===== src/rtl/uart_param_fifo.sv =====
// uart_param_fifo
//   Parametrised synchronous FIFO for the UART TX/RX datapaths. It has
//   pointer-based full/empty detection, an occupancy count, programmable
//   almost-full/almost-empty thresholds, sticky overflow/underflow flags,
//   a synchronous flush and an optional first-word-fall-through read port.
//
// Ports
//   clk          system clock, rising edge
//   rstn         asynchronous active-low reset
//   flush        synchronous clear of the contents (beats wr_en/rd_en)
//   wr_en        write request, one attempt per cycle while high
//   wr_data      write word
//   rd_en        read request (pop)
//   rd_data      read word (registered when FWFT=0, head word when FWFT=1)
//   rd_valid     rd_data holds a popped word (FWFT=0) / a head word (FWFT=1)
//   full, empty  occupancy == DEPTH / occupancy == 0
//   almost_full  count >= AF_THRESH
//   almost_empty count <= AE_THRESH
//   count        occupancy, 0..DEPTH
//   overflow     sticky: a write was dropped
//   underflow    sticky: a read was rejected
//   clr_err      clears overflow and underflow (a same-cycle set wins)
module uart_param_fifo #(
  parameter int DATA_WIDTH = 8,
  parameter int DEPTH      = 32,
  parameter int FWFT       = 0,
  parameter int AF_THRESH  = DEPTH - 4,
  parameter int AE_THRESH  = 4,
  parameter int PTR_WIDTH  = $clog2(DEPTH)
) (
  input  logic                  clk,
  input  logic                  rstn,
  input  logic                  flush,
  input  logic                  wr_en,
  input  logic [DATA_WIDTH-1:0] wr_data,
  input  logic                  rd_en,
  output logic [DATA_WIDTH-1:0] rd_data,
  output logic                  rd_valid,
  output logic                  full,
  output logic                  empty,
  output logic                  almost_full,
  output logic                  almost_empty,
  output logic [PTR_WIDTH:0]    count,
  output logic                  overflow,
  output logic                  underflow,
  input  logic                  clr_err
);

  localparam int                CW     = PTR_WIDTH + 1;
  localparam logic [PTR_WIDTH:0] ONE   = CW'(1);
  localparam logic [PTR_WIDTH:0] AF_LVL = CW'(AF_THRESH);
  localparam logic [PTR_WIDTH:0] AE_LVL = CW'(AE_THRESH);

  logic [DATA_WIDTH-1:0] mem [DEPTH];
  logic [PTR_WIDTH:0]    wr_ptr;
  logic [PTR_WIDTH:0]    rd_ptr;
  logic [PTR_WIDTH:0]    count_q;
  logic                  rd_acc;
  logic                  wr_acc;
  logic                  ovf_q;
  logic                  udf_q;

  // Pointers carry one extra wrap bit: same index with differing wrap bits
  // means the write side is a full lap ahead.
  assign empty = (wr_ptr == rd_ptr);
  assign full  = (wr_ptr[PTR_WIDTH] != rd_ptr[PTR_WIDTH]) &&
                 (wr_ptr[PTR_WIDTH-1:0] == rd_ptr[PTR_WIDTH-1:0]);

  // A write into a full FIFO is fine when the head leaves on the same edge.
  assign rd_acc = rd_en & ~empty;
  assign wr_acc = wr_en & (~full | rd_acc);

  assign count        = count_q;
  assign almost_full  = (count_q >= AF_LVL);
  assign almost_empty = (count_q <= AE_LVL);
  assign overflow     = ovf_q;
  assign underflow    = udf_q;

  // Stage p0: storage write (contents are never reset)
  always_ff @(posedge clk) begin
    if (wr_acc && !flush) begin
      mem[wr_ptr[PTR_WIDTH-1:0]] <= wr_data;
    end
  end

  always_ff @(posedge clk or negedge rstn) begin
    if (!rstn) begin
      wr_ptr  <= '0;
      rd_ptr  <= '0;
      count_q <= '0;
    end else if (flush) begin
      wr_ptr  <= '0;
      rd_ptr  <= '0;
      count_q <= '0;
    end else begin
      if (wr_acc) wr_ptr <= wr_ptr + ONE;
      if (rd_acc) rd_ptr <= rd_ptr + ONE;
      if (wr_acc && !rd_acc)      count_q <= count_q + ONE;
      else if (rd_acc && !wr_acc) count_q <= count_q - ONE;
    end
  end

  // Sticky error flags; the set terms come after the clear so a new error
  // in the clearing cycle survives. A flush cycle never raises an error.
  always_ff @(posedge clk or negedge rstn) begin
    if (!rstn) begin
      ovf_q <= 1'b0;
      udf_q <= 1'b0;
    end else begin
      if (clr_err) begin
        ovf_q <= 1'b0;
        udf_q <= 1'b0;
      end
      if (!flush && wr_en && !wr_acc) ovf_q <= 1'b1;
      if (!flush && rd_en && !rd_acc) udf_q <= 1'b1;
    end
  end

  generate
    if (FWFT == 0) begin : g_reg_rd
      logic [DATA_WIDTH-1:0] rd_data_p1;
      logic                  vld_p1;

      // Stage p1: registered read port, one-cycle valid pulse per pop
      always_ff @(posedge clk or negedge rstn) begin
        if (!rstn) begin
          rd_data_p1 <= '0;
          vld_p1     <= 1'b0;
        end else if (flush) begin
          vld_p1 <= 1'b0;
        end else if (rd_acc) begin
          rd_data_p1 <= mem[rd_ptr[PTR_WIDTH-1:0]];
          vld_p1     <= 1'b1;
        end else begin
          vld_p1 <= 1'b0;
        end
      end

      assign rd_data  = rd_data_p1;
      assign rd_valid = vld_p1;
    end else begin : g_fwft_rd
      // Head word shown directly; forced to zero while empty so the port
      // reads as zero out of reset even though storage is not cleared.
      assign rd_data  = empty ? '0 : mem[rd_ptr[PTR_WIDTH-1:0]];
      assign rd_valid = ~empty;
    end
  endgenerate

endmodule


===== config.mk =====
export PLATFORM = ihp-sg13g2
export DESIGN_NAME = uart_param_fifo
export DESIGN_NICKNAME = d
export VERILOG_FILES = /design/src/rtl/uart_param_fifo.sv
export SDC_FILE = /design/constraint.sdc
export NUM_CORES = 1
export LEC_CHECK = 0
export BUFFER_PORTS_ARGS = -buffer_cell sg13g2_buf_2
export CAP_MARGIN = 20
export CORE_ASPECT_RATIO = 2
export CORE_MARGIN = 25
export CORE_UTILIZATION = 50
export DETAILED_ROUTE_END_ITERATION = 16
export GPL_ROUTABILITY_DRIVEN = 0
export PLACE_DENSITY_LB_ADDON = 0.25
export RECOVER_POWER = 50
export REMOVE_ABC_BUFFERS = 1
export SLEW_MARGIN = 20
export SYNTH_ARGS = -nofsm -noshare
export SYNTH_HDL_FRONTEND = slang
export SYNTH_SLANG_ARGS = --single-unit

===== constraint.sdc =====
create_clock -name clk -period 2.9 [get_ports clk]
set_input_delay 0.58 -clock clk [delete_from_list [all_inputs] [get_ports clk]]
set_output_delay 0.58 -clock clk [all_outputs]
set_load 0.005 [all_outputs]

==> results of run 1 <==
## registers in the layout (all words and copies together) (netlist names)
register   count
mem          256
rd_data        8
count          6
rd_ptr         6
wr_ptr         6
overflow       1
rd_valid       1
underflow      1
## cells in the mapped netlist
cell type / number
nor3_1: 9
or3_1: 31
a21o_1: 1
a21oi_2: 1
inv_1: 12
nor4_1: 9
mux2_1: 274
nand4_1: 7
nor3_2: 8
and2_1: 3
dfrbpq_1: 285
or2_1: 15
nand2b_1: 9
xnor2_1: 7
and3_1: 4
mux4_1: 65
a21oi_1: 14
buf_16: 2
o21ai_1: 41
buf_1: 63
buf_8: 28
and4_1: 1
nor2b_1: 8
nand3_1: 17
nand2_1: 10
nand3b_1: 13
nor2_1: 23
buf_2: 14
buf_4: 18
or4_1: 2
a221oi_1: 4
tiehi: 1
## path summary, 6_finish.rpt
kind                       slack, ns         end  cells after the start       from
hold reg to reg                 0.29   underflow                      2  underflow
setup reg to reg                0.85  rd_data[3]                      8  rd_ptr[0]
min in group asynchronous       0.54  rd_data[4]                      1       rstn
max in group asynchronous       1.80    count[1]                      3       rstn
hold / removal                  0.29   underflow                      2  underflow
setup / recovery                0.85  rd_data[3]                      8  rd_ptr[0]
## area by class of cell
type / instances / area [µm²]
clock buffers: 50 / 2246
multi-input cells: 576 / 9858
inverters: 12 / 65.32
tie cells: 256 / 1858
flip-flops and latches: 285 / 13960
fillers: 2510 / 21430
repair buffers: 139 / 1032
## layer usage
| layer | global-route usage (%) | wire (µm) | vias up |
|---|---|---|---|
| Metal4 | 0.1116 | 1478 | 2 |
| Metal2 | 21.77 | 26930 | 4058 |
| Metal3 | 10.40 | 17110 | 199 |
| Metal1 | - | - | 4292 |
| Metal5 | 0 | 5 | - |
## placed cells by master, fill, tap and decap left out, drive strengths merged
| cell | count |
|---|---|
| a21o | 1 |
| a21oi | 15 |
| a221oi | 4 |
| and2 | 3 |
| and3 | 4 |
| and4 | 1 |
| buf | 189 |
| dfrbpq | 285 |
| inv | 12 |
| mux2 | 274 |
| mux4 | 65 |
| nand2 | 10 |
| nand2b | 9 |
| nand3 | 17 |
| nand3b | 13 |
| nand4 | 7 |
| nor2 | 23 |
| nor2b | 8 |
| nor3 | 17 |
| nor4 | 9 |
| o21ai | 41 |
| or2 | 15 |
| or3 | 31 |
| or4 | 2 |
| tiehi | 256 |
| xnor2 | 7 |
## through the flow
step	setup WS [ns]	util [%]	hold WS, ns	total power [mW]	TNS, ns
final	0.8515	57.53	0.2888	10.30	0
after global placement	0.8131	53.21	0.2827	6.672	0
after global routing	0.6727	57.53	0.3090	10.54	0
after floorplan	-0.6125	-	0.2742	6.511	-154.17
after detailed placement	0.8065	53.21	0.2826	6.682	0
after CTS	0.8319	57.66	0.2902	10.35	0
## report_power, final
part / switching [mW] / total [mW] / internal [mW]
combinational: 0.388 / 0.953 / 0.565
clock: 1.20 / 3.68 / 2.48
sequential: 0.0716 / 5.66 / 5.59
## critical path, delay by kind of cell (launching register included)
family,cells,cell delay (ns)
buf+inv,3,0.86
mux,2,0.41
simple gates,2,0.33
flops,1,0.22
compound gates,1,0.11
## kinds of logic after synthesis
| logic type | synth area share (%) |
|---|---|
| XOR/XNOR | 0.3982 |
| flip-flops | 54.72 |
| AND/OR/NAND/NOR | 6.862 |
| other | 0.02844 |
| buffers and inverters | 6.514 |
| AO/OA/AOI/OAI | 2.290 |
| multiplexers | 29.19 |
==> flow_summary.json, run 1 <==
{
  "dpl-instance-area_um2": 26840,
  "numPortBuffers": 34,
  "clock_skew_ns": 0.009639,
  "synth-seq-cells": 285,
  "ctsResizeCount": 0,
  "initial_core_util_pct": 50.58,
  "syn_avg_cell_area_um2": 25.54,
  "status": "completed",
  "cts_tree": "built",
  "ys_warn_count": 1,
  "drv_slew": 0,
  "cts-root-buf": "buf_16",
  "leakage_nw": 1525,
  "hpwl_um": 34740,
  "die_width_um": 209.7,
  "clk_latency_ns": 0.27,
  "drt_pre_antenna_iters": 5,
  "crit_path_end_kind": "register",
  "crit_slowest_cell": "buf_1",
  "slew_headroom_pct": 75.42,
  "dieArea_um2": 77490,
  "cts.clk_slew.worst_paths_ns": 0.02,
  "placed_cells": 1268,
  "synthCells": 999,
  "crit_fanout": 8,
  "area_delta_synth_final_pct": 13.74,
  "antenna_found_initial": 0,
  "drv_fanout": 0,
  "fin_cells": 1318,
  "final_design_area_no_fill_um2": 29020,
  "crit_chain": "buf_1 -> buf_1 -> buf_1 -> mux4_1 -> or2_1 -> o21ai_1 -> nor4_1 -> mux2_1",
  "setup_viol": 0,
  "cp.arrival_ns": 2.20,
  "ys_seq_area_share_pct": 54.72,
  "crit_path_start_kind": "register",
  "wl_um": 45520,
  "h-tree-depth": 3,
  "yosysTopAreaCell": "dfrbpq_1",
  "via_per_inst": 6.488,
  "hold_violations": 0,
  "track_usage_pct": 7.758,
  "grt_setup_unrepaired": "no",
  "nets": 1329,
  "synth.distinct_cells": 32,
  "overflow": 0,
  "worst_pin_slew_ns": 0.6164,
  "synth_area_um2": 25520,
  "ctsHoldBuffers": 0,
  "ir_drop_mv": 21.69,
  "cts.path.max_buffers": 3,
  "hold_class": "reg -> reg",
  "grt_pass1_wl_um": 68120,
  "cts_setup_buffers": 0,
  "drt_iter0_drc": 506,
  "taps": 0,
  "cpPeakStageDelay_ns": 0.39,
  "synth_top_area_share_pct": 54.72,
  "num_rows": 84,
  "grt_max_degree": 9,
  "dr_total_vias": 8551,
  "clock-sinks": 285,
  "postRouteAntennaNets": 0,
  "fin_crit_ns": 2.049,
  "fmax_mhz": 488.2,
  "cpMostUsedCell": "buf_1",
  "antenna_cells": 0,
  "cap_violations": 0,
  "p_per_area_nw_per_um2": 354.8,
  "synth_area_leaders": "dfrbpq_1 55%, mux2_1 19%, mux4_1 9.7%",
  "core_um2": 50450,
  "drive_above_1_share_pct": 5.159,
  "pin_count": 35,
  "fin_crit_sh_pct": 70.64,
  "cp_data_required_time_ns": 3.05,
  "first_global_vias": 8886,
  "fp.dieH_um": 369.5,
  "cts_inserted_buffers": 45,
  "critical_path_class": "reg -> reg",
  "wl_per_cell_um": 34.54,
  "drc": 0
}
Power figures use the tool's default switching activity.
==> inputs of run 2 (changes only) <==
- ABC_AREA: unset -> 1
- clock period: 2.9 -> 2 ns (I/O delays scaled with it)
==> run 2 against run 1 <==
Design area grew 1.6%. Sequential power up 47%. Total power rose by 48%.
==> flow_summary.json, run 2 <==
{
  "ctsHoldBuffers": 0,
  "numPortBuffers": 34,
  "synthCells": 1528,
  "overflow": 0,
  "highest_layer": "Metal5",
  "cp.arrival_ns": 1.98,
  "num_rows": 82,
  "setup_viol": 0,
  "wl_um": 53370,
  "wl_metal3_um": 19460,
  "core_um2": 48650,
  "drv_slew": 0,
  "ctsResizeCount": 0,
  "fmax_mhz": 540.5,
  "synth_ff_type": "dfrbpq_1",
  "p_int_mw": 12.30,
  "leakage_nw": 1343,
  "fin_crit_sh_pct": 92.50,
  "cts_tree": "built",
  "r2r-start": "wr_ptr[4]",
  "reg2reg_depth": 11,
  "largest_reg_flops": 256,
  "cts_setup_buffers": 0,
  "synth_commonest_cells": "311 x nand2_1, 294 x o21ai_1, 285 x dfrbpq_1",
  "cts_inserted_buffers": 45,
  "yosysMostFrequentCell": "nand2_1",
  "worst_pin_slew_ns": 0.4843,
  "switching_power_mw": 2.899,
  "cp_data_required_time_ns": 2.13,
  "taps": 0,
  "clk_latency_ns": 0.27,
  "p_sw_share_pct": 19.07,
  "initial_core_util_pct": 50.97,
  "grt_max_degree": 9,
  "hold_class": "reg -> reg",
  "pin_count": 35,
  "status": "completed",
  "synth_top_area_share_pct": 56.31,
  "grt_setup_unrepaired": "no",
  "antenna_found_initial": 0,
  "antenna_cells": 0,
  "final_util_pct": 60.62,
  "synth_xor_area_share_pct": 0.5269,
  "drv_fanout": 0,
  "slew_headroom_pct": 80.69,
  "cap_violations": 0,
  "cpPeakStageDelay_ns": 0.29,
  "layout_commonest_cell": "nand2_1",
  "cts.path.max_buffers": 3,
  "grt_pass1_wl_um": 80700,
  "fin_crit_ns": 1.850,
  "clock_skew_ns": 0.005527,
  "clkPwrFrac_pct": 35.2,
  "r2r_slack_ns": 0.15,
  "synthMuxAreaShare_pct": 0,
  "crit_fanout": 8,
  "crit_slowest_cell": "dfrbpq_1",
  "fp.dieH_um": 364.9,
  "wl_metal2_um": 29030,
  "synth-seq-cells": 285,
  "crit_chain": "xor2_1 -> nor2_2 -> nand4_1 -> nand2_2 -> nor2_2 -> nand2_2 -> nor2_1 -> buf_1 -> nand2_1 -> buf_1 -> o21ai_1",
  "crit_path_start_kind": "register",
  "synth_compound_area_share_pct": 13.91,
  "postRouteAntennaNets": 0,
  "min_from": "mem[17][6]",
  "synth_comb_area_leader": "simple AND/OR/NAND/NOR gates",
  "track_usage_pct": 9.456,
  "drive_above_1_share_pct": 5.527,
  "p_seq_share_pct": 54.8,
  "finalPower_mw": 15.20,
  "dieArea_um2": 75710,
  "synth.distinct_cells": 28,
  "synth-simple-area-share_pct": 23.52,
  "min_path_cells": 2,
  "via_per_inst": 6.145,
  "synth_area_um2": 24800,
  "hold_end": "mem[17][6]",
  "cts-root-buf": "buf_16",
  "wl_per_cell_um": 27.31,
  "ys_seq_area_share_pct": 56.31,
  "timing.rr.end": "mem[30][6]",
  "syn_avg_cell_area_um2": 16.23,
  "critical_path_class": "reg -> reg",
  "p_per_area_nw_per_um2": 515.3,
  "drc": 0,
  "comb_power_share_pct": 10.0,
  "cts.clk_slew.worst_paths_ns": 0.02,
  "clock-sinks": 285,
  "synth_area_leaders": "dfrbpq_1 56%, o21ai_1 11%, nand2_1 9.1%",
  "drt_iter0_drc": 912,
  "hpwl_um": 41180,
  "final_cell_mix": "327 x nand2_1, 294 x o21ai_1, 285 x dfrbpq_1",
  "first_global_vias": 11357,
  "hold_violations": 0,
  "h-tree-depth": 3,
  "ys_warn_count": 1,
  "nets": 1965,
  "area_delta_synth_final_pct": 18.95,
  "wl_metal4_um": 4864,
  "crit_path_end_kind": "register",
  "ir_drop_mv": 19.99,
  "drt_pre_antenna_iters": 5,
  "yosysTopAreaCell": "dfrbpq_1",
  "dr_total_vias": 12007,
  "die_width_um": 207.5
}
## run 2: cell families after synthesis
logic type / count (synthesis)
AO/OA/AOI/OAI: 372
other: 1
AND/OR/NAND/NOR: 697
buffers and inverters: 164
XOR/XNOR: 9
flip-flops: 285
## run 2: worst max-delay path, delay by kind of cell (launching register included)
family	cells	cell delay, ns
flip-flops	1	0.29
AND/OR/NAND/NOR	7	0.75
buffers and inverters	2	0.41
AO/OA/AOI/OAI	1	0.10
XOR/XNOR	1	0.16
## run 2: final cells by class
class | count | area (µm²)
Sequential cell | 285 | 13960
Clock buffer | 50 | 2246
Inverter | 49 | 266.7
Multi-Input combinational cell | 1078 | 9350
Timing Repair Buffer | 236 | 1813
Tie cell | 256 | 1858
Fill cell | 2603 | 19160
## run 2: power groups by stage
stage	sequential, mW	clock [mW]	combinational (mW)
after floorplan	8.38	0	0.866
after global placement	8.39	0	1.51
after detailed placement	8.39	0	1.54
after CTS	8.33	5.37	1.55
after global routing	8.36	5.57	1.69
final	8.33	5.36	1.51
## run 2: metrics by stage
stage	setup WS, ns	cell area, µm²	std cells	setup TNS, ns	hold WS, ns
floorplan	-0.8923	25500	1668	-54.70	0.2657
global placement	0.2694	27350	1904	0	0.2748
detailed placement	0.2507	27350	1904	0	0.2787
CTS	0.2432	29600	1954	0	0.2623
global route	0.03467	29490	1954	0	0.2597
finish	0.1500	29490	1954	0	0.2856
## run 2: layer usage
metal	up-vias	global-route usage [%]
Metal5	-	0
Metal4	6	1.050
Metal3	513	11.88
Metal2	5515	26.46
Metal1	5973	-
## run 2: worst max path at each step
| stage | startpoint | endpoint | slack, ns | cells past startpoint |
|---|---|---|---|---|
| after floorplan | rd_ptr[1] | rd_data[3] | -0.89 | 8 |
| after global placement | rd_en | mem[18][3] | 0.27 | 11 |
| after detailed placement | rd_en | mem[1][0] | 0.25 | 11 |
| after CTS | wr_ptr[4] | mem[1][0] | 0.24 | 11 |
| after global routing | rd_ptr[2] | count[5] | 0.03 | 13 |
| final | wr_ptr[4] | mem[30][6] | 0.15 | 11 |
